`src/rtl/upper_pc_table.sv`:
```
// rtl/upper_pc_table.sv - shared upper-PC table with CAM allocate and tree pseudo-LRU replacement
module upper_pc_table #(
   parameter int UPPER_PC_TABLE_ENTRIES     = 8,
   parameter int LOG_UPPER_PC_TABLE_ENTRIES = $clog2(UPPER_PC_TABLE_ENTRIES),
   parameter int UPPER_PC_WIDTH             = 19
) (
   input  logic                                  CLK,
   input  logic                                  rst,
   input  logic                                  read_valid_REQ,
   input  logic [LOG_UPPER_PC_TABLE_ENTRIES-1:0] read_index_REQ,
   output logic [UPPER_PC_WIDTH-1:0]             read_upper_PC_RESP,
   input  logic                                  update0_valid,
   input  logic [31:0]                           update0_target_full_PC,
   output logic                                  update1_valid,
   output logic [LOG_UPPER_PC_TABLE_ENTRIES-1:0] update1_upper_PC_index
);

   localparam int N     = UPPER_PC_TABLE_ENTRIES;
   localparam int L     = LOG_UPPER_PC_TABLE_ENTRIES;
   localparam int NODES = N - 1;
   localparam int LOW   = 32 - UPPER_PC_WIDTH;

   // Table state
   logic [N-1:0]              entry_valid;
   logic [UPPER_PC_WIDTH-1:0] entry_upc [N];

   // Tree PLRU, heap order: node n has children 2n+1 (lower half) and 2n+2 (upper half).
   // A node bit of 0 sends the victim search to the lower half, 1 to the upper half.
   logic [NODES-1:0]          plru;
   logic [NODES-1:0]          plru_next;

   // Update stage 1 pipeline register
   logic                      s1_valid;
   logic [UPPER_PC_WIDTH-1:0] s1_upc;

   // Stage-1 lookup results
   logic                      hit;
   logic [L-1:0]              hit_idx;
   logic                      free_found;
   logic [L-1:0]              free_idx;
   logic [L-1:0]              victim_idx;
   logic [L-1:0]              upd_idx;

   // The low target bits live in the BTB entry, not here.
   logic                      unused_low_pc;
   assign unused_low_pc = ^update0_target_full_PC[LOW-1:0];

   // Point every node on idx's root-to-leaf path away from idx.
   function automatic logic [NODES-1:0] plru_touch(input logic [NODES-1:0] tree,
                                                   input logic [L-1:0]     idx);
      logic [NODES-1:0] t;
      logic [L-1:0]     node;
      logic             b;
      t    = tree;
      node = '0;
      for (int lvl = 0; lvl < L; lvl++) begin
         b       = idx[L-1-lvl];
         t[node] = ~b;
         node    = L'(2 * int'(node) + 1 + int'(b));
      end
      return t;
   endfunction

   // Walk the PLRU tree from the root to find the replacement victim.
   always_comb begin
      logic [L-1:0] node;
      logic         b;
      victim_idx = '0;
      node       = '0;
      b          = 1'b0;
      for (int lvl = 0; lvl < L; lvl++) begin
         b                   = plru[node];
         victim_idx[L-1-lvl] = b;
         node                = L'(2 * int'(node) + 1 + int'(b));
      end
   end

   // CAM the stage-1 upper PC and find the lowest-numbered free slot; pick hit, free, then victim.
   always_comb begin
      hit        = 1'b0;
      hit_idx    = '0;
      free_found = 1'b0;
      free_idx   = '0;
      for (int i = N - 1; i >= 0; i--) begin
         if (entry_valid[i] && (entry_upc[i] == s1_upc)) begin
            hit     = 1'b1;
            hit_idx = L'(i);
         end
         if (!entry_valid[i]) begin
            free_found = 1'b1;
            free_idx   = L'(i);
         end
      end
      if (hit) begin
         upd_idx = hit_idx;
      end else if (free_found) begin
         upd_idx = free_idx;
      end else begin
         upd_idx = victim_idx;
      end
   end

   // Read touch first, then the update touch, so the update owns any shared nodes.
   always_comb begin
      plru_next = plru;
      if (read_valid_REQ) begin
         plru_next = plru_touch(plru_next, read_index_REQ);
      end
      if (s1_valid) begin
         plru_next = plru_touch(plru_next, upd_idx);
      end
   end

   // Table, PLRU, pipeline and output registers; reads see the pre-write table contents.
   always_ff @(posedge CLK) begin
      if (rst) begin
         entry_valid            <= '0;
         for (int i = 0; i < N; i++) begin
            entry_upc[i] <= '0;
         end
         plru                   <= '0;
         s1_valid               <= 1'b0;
         s1_upc                 <= '0;
         read_upper_PC_RESP     <= '0;
         update1_valid          <= 1'b0;
         update1_upper_PC_index <= '0;
      end else begin
         if (read_valid_REQ) begin
            read_upper_PC_RESP <= entry_upc[read_index_REQ];
         end
         if (s1_valid) begin
            entry_upc[upd_idx]     <= s1_upc;
            entry_valid[upd_idx]   <= 1'b1;
            update1_upper_PC_index <= upd_idx;
         end
         update1_valid <= s1_valid;
         plru          <= plru_next;
         s1_valid      <= update0_valid;
         if (update0_valid) begin
            s1_upc <= update0_target_full_PC[31:LOW];
         end
      end
   end

endmodule

```
`config.mk`:
```
export PLATFORM = ihp-sg13g2
export DESIGN_NAME = upper_pc_table
export DESIGN_NICKNAME = d
export VERILOG_FILES = /design/src/rtl/upper_pc_table.sv
export SDC_FILE = /design/constraint.sdc
export NUM_CORES = 1
export LEC_CHECK = 0
export ABC_AREA = 0
export BUFFER_PORTS_ARGS = -buffer_cell sg13g2_buf_1
export CAP_MARGIN = 20
export CORE_MARGIN = 20
export CORE_UTILIZATION = 34
export DETAILED_ROUTE_END_ITERATION = 8
export PLACE_DENSITY = 0.51
export REMOVE_ABC_BUFFERS = 1
export SYNTH_ARGS = -nofsm -noshare
export SYNTH_HDL_FRONTEND = slang
export SYNTH_SLANG_ARGS = --single-unit
```
`constraint.sdc`:
```
create_clock -name CLK -period 1.7 [get_ports CLK]
set_input_delay 0.34 -clock CLK [delete_from_list [all_inputs] [get_ports CLK]]
set_output_delay 0.34 -clock CLK [all_outputs]
set_load 0.02 [all_outputs]
```
Word-level counts from Yosys, hierarchy flattened. Memories as Yosys holds them, arrays and structs flattened. A register that Yosys moved wholly into a read port is not among the register bits. Index checks and enable logic that the tools add are counted.

Register bits after elaboration: 39. RAM bits: 152. Input bits: 39. Output and inout bits: 23. Word-level logic and storage cells: 121. Memories kept: 1.

Add/sub/neg operators: 9. Order comparisons: 12. Equality and inequality tests: 8. Mux-type cells: 62. Bitwise operators: 7. Reductions and logical operators: 15.

Memory list: entry_upc (words 8, bits a word 19, read ports 9, clocked after Yosys merged registers in 1, write ports 8, line 25) `logic [UPPER_PC_WIDTH-1:0] entry_upc [N];`.

Operators by type and width (number): == test 19 bit (8); 2-to-1 mux 3 bit (19); 2-to-1 mux 1 bit (29); bitwise mux 7 bit (4); 2-to-1 mux 19 bit (1); OR reduction 19 bit (1); < comparator 3 x 4 -> 1 bit, second input constant (4); demux 1 bit (select 3 bit) (5); 2-to-1 mux 7 bit (2); logical AND 1 bit (13); < comparator 2 x 4 -> 1 bit, second input constant (3); adder 3 x 1 -> 3 bit (3); adder 3 x 1 -> 3 bit, second input constant (3); greater-or-equal comparator 3 x 1 -> 1 bit, second input constant (3); bitwise OR 8 bit (1); adder 1 x 1 -> 2 bit, first input constant (3); binary-select mux 1 bit (select 3 bit) (2); inverter 1 bit (6); greater-or-equal comparator 2 x 1 -> 1 bit, second input constant (2); nonzero test 2 bit (1).

Logic depth before layout (Yosys ltp). Gate-level depths: netlist of run 1. An unclocked memory read counts as a cell.

Word-level depth: 21. Gate-level depth with buffers: 13. Gate-level depth less buffers: 8.

Least setup slack after synthesis of run 1. OpenSTA, ideal clock, no wires.

Path kind: reg-to-reg. Start point: register s1_upc[0]. End point: memory entry_upc[0][11]. Setup time: 0.122 ns. Arrival time: 1.570 ns. Data required time: 1.578 ns. Setup slack: 0.008 ns. Stages on the path, launching flop included: 13. Path buffers: 4. Period minus slack after synthesis: 1.692 ns. Cell sequence: dfrbpq_1 -> buf_16 -> buf_16 -> xnor2_1 -> nand4_1 -> nor2_1 -> nand4_1 -> a221oi_1 -> a21o_2 -> buf_8 -> and2_1 -> buf_8 -> mux2_1.

RTL lines: from (decl) (line 34) `logic [UPPER_PC_WIDTH-1:0] s1_upc;`; from (signal assigned) (line 140) `s1_upc <= update0_target_full_PC[31:LOW];`; to (decl) (line 25).

==> reports/qor.yml, run 1 <==
grt_pass1_wl_mm: 96.98
fin_skew_ns: 0.01255
post_drt_wl_per_cell_um: 31.86
finalSetupTns_ns: -49.41
p_leak_nw: 2517
cts_sinks: 210
via_per_inst: 5.799
num-nets-final: 2123
status: "complete, but fails checks"
arrival_ns: 2.24
vias: 12090
worst-path-stages: 14
finalMaxSlewViolations: 0
final_cell_mix: "buf_1 (454), tiehi (210), dfrbpq_1 (192)"
ys.flop_type: "dfrbpq_1"
multiInputGateArea_um2: 11740
gp_congestion: 0.5360
drtIter0Drc: 747
grt_overflow: 0
clk_latency_ns: 0.32
ios: 62
cp-endpoint: "entry_upc[1][0]"
grt_max_degree: 9
setup_ws_ns: -0.3649
ys_warn_count: 1
grt_pass1_vias: 12480
io_buffers: 48
area_growth_pct: 34.33
slowest_delay_ns: 0.21
cp-start-kind: "register"
crit_path_top_delay_cell: "nand4_1"
slew_headroom_pct: 84.54
rrSetupSlack_ns: -0.36
failed_checks: "negative setup slack"
ir_drop_mv: 20.68
ys_seq_area_share_pct: 42.73
drv_fanout: 0
worst-path-max-fanout: 6
maxCapViolations: 0
ys_ff_latch: 210
fin_crit_sh_pct: 121.5
die-area_um2: 93700
rr_startpoint: "s1_upc[6]"
worstMarginPinSlew_ns: 0.3876
coreArea_um2: 69360
setup_viol: 169
die_h_um: 306.1
hp-class: "in2reg"
antenna_found_initial: 0
taps: 0
die_w_um: 306.1
worstSetupEndpointType: "register"
hold_violations: 0
avgSynthCellArea_um2: 18.32
dpl.hpwl_mm: 53.45
seq_area_um2: 10320
synth_area_um2: 24080
synthTopCellsByArea: "dfrbpq_1 (43%), xnor2_1 (7.1%), mux4_1 (6.0%), mux2_1 (4.5%), buf_8 (4.5%)"
grt_usage_pct: 9.269
finish.instance_area_um2: 32340
layoutNonFillerInstCount: 2084
cp-startpoint: "s1_upc[6]"
netlist.top_cell.by_area: "dfrbpq_1"
drc: 0
layout_commonest_cell: "buf_1"
critPathTopFamily: "buffers and inverters"
nFillCells: 4126
wirelength_mm: 66.39
r2r_cells: 14
place_inst: 1978
fmaxAchievable_ghz: 0.4843
yosysTopAreaCellShare_pct: 42.73
finish.utilization_pct: 46.63
crit_path_frequent_cell: "buf_8"
cts_root_buf: "buf_8"
path_cells: "buf_8, buf_16, buf_8, xor2_1, buf_1, nor4_2, nand4_1, o21ai_1, a21oi_2, buf_8, buf_16, a21o_2, buf_8, o21ai_1"
metal4_wirelength_mm: 3.018
cts_tree: "built"
start_util_pct: 34.71
synth_cells: 1314
cts.path.max_buffers: 3
yosys.cell_types.count: 36
cts_buffers: 32
timing.hold.ws_ns: 0.1873
required_ns: 1.88
period_minus_slack_ns: 2.065
ant_nets: 0
rsz0062_at_grt: "yes"
path_class: "reg2reg"
drive_gt1_share_pct: 15.50
cp.buffers_inverters: 7
metal2Wirelength_mm: 33.16
h-tree-depth: 2
diodes: 0
num_rows: 69
placed_cell_area_um2: 29100
clk_pin_slew_ns: 0.03
power.density_nw_per_um2: 385.7
hold_buffers: 0
wl_metal3_mm: 30.09
drt-pass1-iter-count: 5
r2r-end: "entry_upc[1][0]"
-- sequential cells by signal, indices dropped and copies added, names as in the netlist --
register and cells:
entry_upc 152, entry_valid 8, plru 7, read_upper_PC_RESP 19, s1_upc 19, s1_valid 1, update1_upper_PC_index 3, update1_valid 1
-- logic make-up (layout without fill, tap and decap cells) --
logic type / after synthesis / after routing / share of synthesized area [%]
mux: 98 / 98 / 10.54
compound gates: 213 / 213 / 9.381
xor+xnor: 152 / 152 / 9.164
simple gates: 459 / 459 / 18.80
buf+inv: 181 / 742 / 9.360
other cells: 1 / 210 / 0.03014
flops: 210 / 210 / 42.73
-- per-layer routing --
metal   share of wire (%)  global-route usage (%)
Metal5               0.17                       0
Metal4                4.5                  0.4657
Metal3                 45                   15.42
Metal2                 50                   21.87
-- tightest hold or removal path, stage by stage --
cell     delay (ns)
buf_1          0.05
nand2_1        0.03
a21oi_1        0.05
-- Yosys cell counts (all sizes together), types with 7 or more instances --
master / instances
mux2: 60
nand2: 83
xor2: 34
o21ai: 59
buf: 132
nand2b: 49
a22oi: 7
and4: 27
dfrbpq: 210
nand3: 24
a21oi: 69
mux4: 38
nor4: 27
nor2: 52
nor3: 10
inv: 49
nor2b: 73
xnor2: 118
nand4: 93
a21o: 74
-- repair_timing --
action | in CTS | in global routing
setup endpoints to repair | 170 | 170
setup buffers | 62 | 23
resized for setup | 127 | 36
hold endpoints to repair | 0 | 0
pin swaps | 147 | 48
-- power breakdown --
part           switching (mW)  internal [mW]
sequential             0.0404           6.79
combinational           0.734          0.670
clock                    1.56           2.68
-- layout make-up --
type | count | share of cell area [%]
inverter | 49 | 0.8302
multi-input combinational | 922 | 36.28
clock buffer | 34 | 4.432
timing repair buffer | 659 | 21.83
tie | 210 | 4.712
sequential | 210 | 31.91
-- stage by stage --
stage / total power, mW / setup WS (ns)
after detailed placement: 8.114 / -0.5513
final: 12.47 / -0.3649
after global routing: 12.80 / -0.4408
after floorplan: 7.421 / -1.351
after CTS: 12.45 / -0.2994
after global placement: 8.111 / -0.4811
-- worst min path at each step --
stage / cells past startpoint / endpoint / start / slack [ns]
2_1_floorplan: 2 / entry_valid[4] / entry_valid[4] / 0.29
3_3_place_gp: 2 / update1_upper_PC_index[1] / update1_upper_PC_index[1] / 0.30
3_5_place_dp: 2 / update1_upper_PC_index[1] / update1_upper_PC_index[1] / 0.31
4_1_cts: 3 / s1_upc[17] / update0_target_full_PC[30] / 0.15
5_1_grt: 3 / s1_upc[5] / update0_target_full_PC[18] / 0.15
6_report: 3 / s1_upc[5] / update0_target_full_PC[18] / 0.19
Power figures use the tool's default switching activity.
==> run 2, diff against run 1 <==
--- a/config.mk
+++ b/config.mk
@@ -11,8 +11,10 @@
 export CORE_MARGIN = 20
 export CORE_UTILIZATION = 34
 export DETAILED_ROUTE_END_ITERATION = 8
+export MAX_ROUTING_LAYER = Metal4
 export PLACE_DENSITY = 0.51
 export REMOVE_ABC_BUFFERS = 1
+export SLEW_MARGIN = 10
 export SYNTH_ARGS = -nofsm -noshare
 export SYNTH_HDL_FRONTEND = slang
 export SYNTH_SLANG_ARGS = --single-unit
==> run 2 against run 1 <==
- the run still ends with negative setup slack unresolved
- total power about the same
- highest routed layer is now Metal4
- combinational power about the same
- non-clock buffer count increased by 5
- die area unchanged
- largest power group unchanged
- critical path depth unchanged
==> reports/qor.yml, run 2 (synthesis gave the netlist of run 1 again) <==
rr_startpoint: "s1_upc[7]"
hold_buffers: 0  # unchanged
grt_pass1_vias: 12590  # +0.90%
ios: 62  # unchanged
clk_latency_ns: 0.32  # about the same
num-nets-final: 2128  # +0.24%
failed_checks: "negative setup slack"
grt_overflow: 0  # unchanged
worstMarginPinSlew_ns: 0.3765  # -0.01109 ns
diodes: 0  # unchanged
finalPower_mw: 12.47  # about the same
die_w_um: 306.1  # unchanged
p_leak_nw: 2514  # -0.10%
worst-path-max-fanout: 8  # +2
drtIter0Drc: 776  # +3.9%
dpl_worst_slack_ns: -0.5513  # unchanged
die-area_um2: 93700  # unchanged
holdPathStages: 3  # unchanged
post_drt_wl_per_cell_um: 31.81  # -0.15%
power_frac_clock_pct: 34.0  # about the same
required_ns: 1.89  # about the same
rsz0062_at_grt: "yes"
p_int_mw: 10.14  # about the same
slew_headroom_pct: 84.98  # +0.44 points
p_sw_share_pct: 18.69  # -0.026 points
hp-start: "update0_target_full_PC[18]"
area_growth_pct: 34.42  # about the same
coreArea_um2: 69360  # unchanged
dpl.hpwl_mm: 53.45  # unchanged
largest_register_ffs: 152  # unchanged
ir_drop_mv: 20.63  # -0.23%
timing.hold.ws_ns: 0.1883  # +0.001025 ns
ant_nets: 0  # unchanged
drive_gt1_share_pct: 15.37  # -0.13 points
hp-class: "in2reg"
path_class: "reg2reg"
wirelength_mm: 66.45  # about the same
placed_cell_area_um2: 29100  # unchanged
finalMaxSlewViolations: 0  # unchanged
hold_violations: 0  # unchanged
status: "complete, but fails checks"
gp_congestion: 0.6728  # +26%
seq_power_share_pct: 54.8  # about the same
via_per_inst: 5.791  # -0.13%
largest-register: "entry_upc"
r2r-end: "entry_upc[1][3]"
grt_pass1_wl_mm: 97.28  # +0.31%
cts_tree: "built"
drv_fanout: 0  # unchanged
clk_pin_slew_ns: 0.03  # about the same
maxCapViolations: 0  # unchanged
vias: 12100  # +0.11%
antenna_found_initial: 0  # unchanged
start_util_pct: 34.71  # unchanged
fmaxAchievable_ghz: 0.4771  # -1.5%
setup_ws_ns: -0.3962  # -0.03127 ns
h-tree-depth: 2  # unchanged
metal2Wirelength_mm: 33.24  # +0.23%
r2r_cells: 14  # unchanged
taps: 0  # unchanged
fin_crit_sh_pct: 123.3  # +1.8 points
wl_metal3_mm: 30.18  # +0.28%
switchingPower_mw: 2.331  # -0.17%
finalSetupTns_ns: -50.63  # -1.213 ns
worstSetupEndpointType: "register"
cts_buffers: 32  # unchanged
cts_root_buf: "buf_8"
layout_commonest_cell: "buf_1"
finish.utilization_pct: 46.66  # about the same
cp-start-kind: "register"
rrSetupSlack_ns: -0.40  # -0.03 ns
drt-pass1-iter-count: 5  # unchanged
power.density_nw_per_um2: 385.3  # about the same
metal4_wirelength_mm: 3.026  # +0.27%
period_minus_slack_ns: 2.096  # +0.03127 ns
top_layer: "Metal4"
num_rows: 69  # unchanged
cts_sinks: 210  # unchanged
p_comb_share_pct: 11.3  # about the same
io_buffers: 48  # unchanged
die_h_um: 306.1  # unchanged
place_inst: 1978  # unchanged
arrival_ns: 2.28  # +0.04 ns
top_regs: "entry_upc x152, read_upper_PC_RESP x19, s1_upc x19"
hold_end: "s1_upc[5]"
grt_max_degree: 9  # unchanged
fin_skew_ns: 0.009688  # -0.002864 ns
final_cell_mix: "buf_1 (458), tiehi (210), dfrbpq_1 (193)"
grt_usage_pct: 12.83  # +3.6 points
drc: 0  # unchanged
cts.path.max_buffers: 3  # unchanged
layoutNonFillerInstCount: 2089  # +0.24%
setup_viol: 169  # unchanged
finish.instance_area_um2: 32360  # about the same
[run 2: metal layers]
metal / up-vias / global-route usage (%)
Metal1: 6163 / -
Metal4: 0 / 0.5205
Metal3: 373 / 15.41
Metal5: - / -
Metal2: 5562 / 21.86
[run 2: how the worst max path moves through the flow]
stage,from,end,slack (ns),cells after the start
floorplan,s1_upc[6],entry_upc[3][0],-1.35,8
global placement,s1_upc[14],entry_upc[4][7],-0.48,12
detailed placement,s1_upc[14],entry_upc[4][7],-0.55,12
CTS,s1_upc[6],entry_upc[3][10],-0.30,16
global route,s1_upc[16],entry_upc[7][5],-0.46,13
finish,s1_upc[7],entry_upc[1][3],-0.40,14
[run 2: repair_timing]
action / 4_1_cts / 5_1_grt
pin swaps: 147 / 42
setup buffers: 62 / 25
resized for setup: 127 / 27
setup endpoints to repair: 170 / 170
[run 2: worst max-delay path: stages, from the launching register on]
cell and delay (ns):
dfrbpq_2 0.19, buf_8 0.08, buf_2 0.07, xor2_1 0.11, buf_4 0.11, nor4_2 0.18, nand4_1 0.17, a221oi_1 0.22
buf_1 0.12, a21oi_2 0.11, buf_8 0.12, buf_16 0.08, a21o_2 0.18, buf_8 0.11, o21ai_1 0.11
[run 2: layout make-up]
class	instances	area, um^2
clock buffers	34	1433
fillers	4124	36990
inverters	49	268.5
multi-input cells	922	11730
flip-flops and latches	210	10320
tie cells	210	1524
repair buffers	664	7092
[run 2: power by group through the flow]
stage          combinational [mW]  clock [mW]  sequential [mW]
2_1_floorplan               0.500           0             6.92
3_3_place_gp                 1.24           0             6.87
3_5_place_dp                 1.24           0             6.88
4_1_cts                      1.35        4.27             6.83
5_1_grt                      1.52        4.45             6.83
6_report                     1.41        4.23             6.83
==> run 3, diff against run 2 <==
--- a/config.mk
+++ b/config.mk
@@ -12,7 +12,7 @@
 export CORE_UTILIZATION = 34
 export DETAILED_ROUTE_END_ITERATION = 8
 export MAX_ROUTING_LAYER = Metal4
-export PLACE_DENSITY = 0.51
+export PLACE_DENSITY = 0.49
 export REMOVE_ABC_BUFFERS = 1
 export SLEW_MARGIN = 10
 export SYNTH_ARGS = -nofsm -noshare
==> constraint.sdc (replaced) <==
create_clock -name CLK -period 2 [get_ports CLK]
set_input_delay 0.4 -clock CLK [delete_from_list [all_inputs] [get_ports CLK]]
set_output_delay 0.4 -clock CLK [all_outputs]
set_load 0.02 [all_outputs]
==> run 3 against run 2 <==
- the flow still finishes with violations (negative setup slack)
- first-iteration DRC count decreased by 33%
- sequential power decreased by 15%
- final cell count decreased by 10%
- worst hold slack improved by 0.063 ns
- highest routed layer unchanged
- critical endpoint is now entry_upc[1][11]
- critical path type unchanged
- largest cell class unchanged
==> reports/qor.yml, run 3 (synthesis gave the netlist of run 1 again) <==
worst-path-max-fanout: 8  # unchanged
largest-register: "entry_upc"
fin_crit_sh_pct: 103.3  # -20 points
period_minus_slack_ns: 2.066  # -0.03055 ns
finish.utilization_pct: 43.49  # -3.2 points
start_util_pct: 34.71  # unchanged
vias: 11170  # -7.6%
grt_usage_pct: 12.23  # -0.60 points
wirelength_mm: 63.91  # -3.8%
fmaxAchievable_ghz: 0.4841  # +1.5%
required_ns: 2.17  # +0.28 ns
holdPathStages: 3  # unchanged
hp-start: "update0_target_full_PC[31]"
crit_path_frequent_cell: "buf_8"
top_regs: "entry_upc x152, read_upper_PC_RESP x19, s1_upc x19"
final_cell_mix: "buf_1 (291), tiehi (210), dfrbpq_1 (195)"
hold_buffers: 0  # unchanged
p_leak_nw: 2613  # +3.9%
finish.instance_area_um2: 30160  # -6.8%
clk_latency_ns: 0.32  # about the same
worstMarginPinSlew_ns: 0.3659  # -0.01066 ns
die-area_um2: 93700  # unchanged
slew_headroom_pct: 85.41  # +0.43 points
taps: 0  # unchanged
failed_checks: "negative setup slack"
num-nets-final: 1911  # -10%
num_rows: 69  # unchanged
io_buffers: 48  # unchanged
power.density_nw_per_um2: 348.4  # -9.6%
gp_congestion: 0.7077  # +5.2%
setup_ws_ns: -0.06561  # +0.3306 ns
layoutNonFillerInstCount: 1872  # -10%
power_frac_clock_pct: 34.0  # about the same
die_h_um: 306.1  # unchanged
drtIter0Drc: 521  # -33%
status: "complete, but fails checks"
p_sw_share_pct: 18.48  # -0.21 points
die_w_um: 306.1  # unchanged
grt_overflow: 0  # unchanged
drv_fanout: 0  # unchanged
grt_pass1_vias: 11600  # -7.8%
grt_max_degree: 9  # unchanged
path_cells: "buf_8, xor2_1, buf_4, buf_1, nor4_2, nand4_1, a221oi_1, buf_1, a21oi_2, buf_8, a21o_2, buf_8, o21ai_1"
drt-pass1-iter-count: 5  # unchanged
area_growth_pct: 25.28
cts_buffers: 32  # unchanged
p_int_mw: 8.564  # -16%
arrival_ns: 2.24  # -0.04 ns
r2r_cells: 13  # -1
coreArea_um2: 69360  # unchanged
largest_register_ffs: 152  # unchanged
layout_commonest_cell: "buf_1"
place_inst: 1766  # -11%
rr_startpoint: "s1_upc[6]"
maxCapViolations: 0  # unchanged
hold_end: "s1_upc[18]"
cts_tree: "built"
drc: 0  # unchanged
cp-start-kind: "register"
cts_sinks: 210  # unchanged
h-tree-depth: 2  # unchanged
diodes: 0  # unchanged
slowest_delay_ns: 0.23  # about the same
finalMaxSlewViolations: 0  # unchanged
dpl_worst_slack_ns: -0.2815  # +0.2698 ns
switchingPower_mw: 1.941  # -17%
rrSetupSlack_ns: -0.07  # +0.33 ns
post_drt_wl_per_cell_um: 34.14  # +7.3%
clk_pin_slew_ns: 0.03  # about the same
grt_pass1_wl_mm: 92.46  # -5.0%
via_per_inst: 5.968  # +3.1%
nFillCells: 4251  # +3.1%
path_class: "reg2reg"
drive_gt1_share_pct: 13.73  # -1.6 points
cts.path.max_buffers: 3  # unchanged
antenna_found_initial: 0  # unchanged
worstSetupEndpointType: "register"
dpl.hpwl_mm: 51.31  # -4.0%
cts_root_buf: "buf_8"
seq_power_share_pct: 55.3  # +0.5 points
setup_viol: 130  # -23%
hold_violations: 0  # unchanged
p_comb_share_pct: 10.7  # -0.6 points
rsz0062_at_grt: "yes"
hp-class: "in2reg"
crit_path_top_delay_cell: "a221oi_1"
r2r-end: "entry_upc[1][11]"
ir_drop_mv: 5.006  # -76%
ant_nets: 0  # unchanged
placed_cell_area_um2: 27450  # -5.7%
fin_skew_ns: 0.01314  # +0.003448 ns
finalSetupTns_ns: -3.380  # +47.25 ns
ios: 62  # unchanged
[run 3: area by class of cell]
class	count	area (um^2)	share of cell area, %
Tie cell	210	1524	5.053
Multi-Input combinational cell	922	11680	38.71
Timing Repair Buffer	447	4948	16.40
Inverter	49	266.7	0.8843
Sequential cell	210	10310	34.20
Clock buffer	34	1433	4.752
[run 3: power groups by stage]
stage                     logic (mW)  registers (mW)  clock network [mW]
after CTS                       1.05            5.81                3.62
final                           1.12            5.81                3.58
after detailed placement        1.00            5.85                   0
after floorplan                0.425            5.88                   0
after global placement          1.00            5.85                   0
after global routing            1.21            5.81                3.77
[run 3: worst max-delay path, delay by kind of cell (launching register included)]
kind / cells / cell delay, ns
AO/OA/AOI/OAI: 4 / 0.62
XOR/XNOR: 1 / 0.10
buffers and inverters: 6 / 0.62
flip-flops: 1 / 0.19
AND/OR/NAND/NOR: 2 / 0.39
[run 3: worst max path at each step]
| stage | cells past startpoint | startpoint | slack, ns | endpoint |
|---|---|---|---|---|
| after detailed placement | 10 | s1_upc[7] | -0.28 | entry_upc[0][7] |
| after CTS | 11 | s1_upc[12] | -0.01 | entry_upc[0][9] |
| final | 13 | s1_upc[6] | -0.07 | entry_upc[1][11] |
| after global placement | 10 | s1_upc[7] | -0.22 | entry_upc[0][7] |
| after global routing | 13 | s1_upc[14] | -0.15 | entry_upc[1][11] |
| after floorplan | 8 | s1_upc[6] | -1.05 | entry_upc[3][0] |
[run 3: timing repair]
action / CTS / global route
gates resized for setup: 44 / 50
setup buffers: 41 / 37
gates cloned: 0 / 0
pin swaps: 51 / 62
setup endpoints to repair: 163 / 165
[run 3: per-stage QoR]
step | hold slack, ns | power, mW
floorplan | 0.2894 | 6.308
global placement | 0.3073 | 6.851
detailed placement | 0.3065 | 6.852
CTS | 0.2210 | 10.47
global route | 0.2251 | 10.79
finish | 0.2508 | 10.51
[run 3: metal layers]
layer   track usage, %  up-vias  wire (um)
Metal5               -        -          0
Metal4          0.5113        0       2375
Metal3           15.17      264      30180
Metal2           20.22     5192      31360
Metal1               -     5717          -
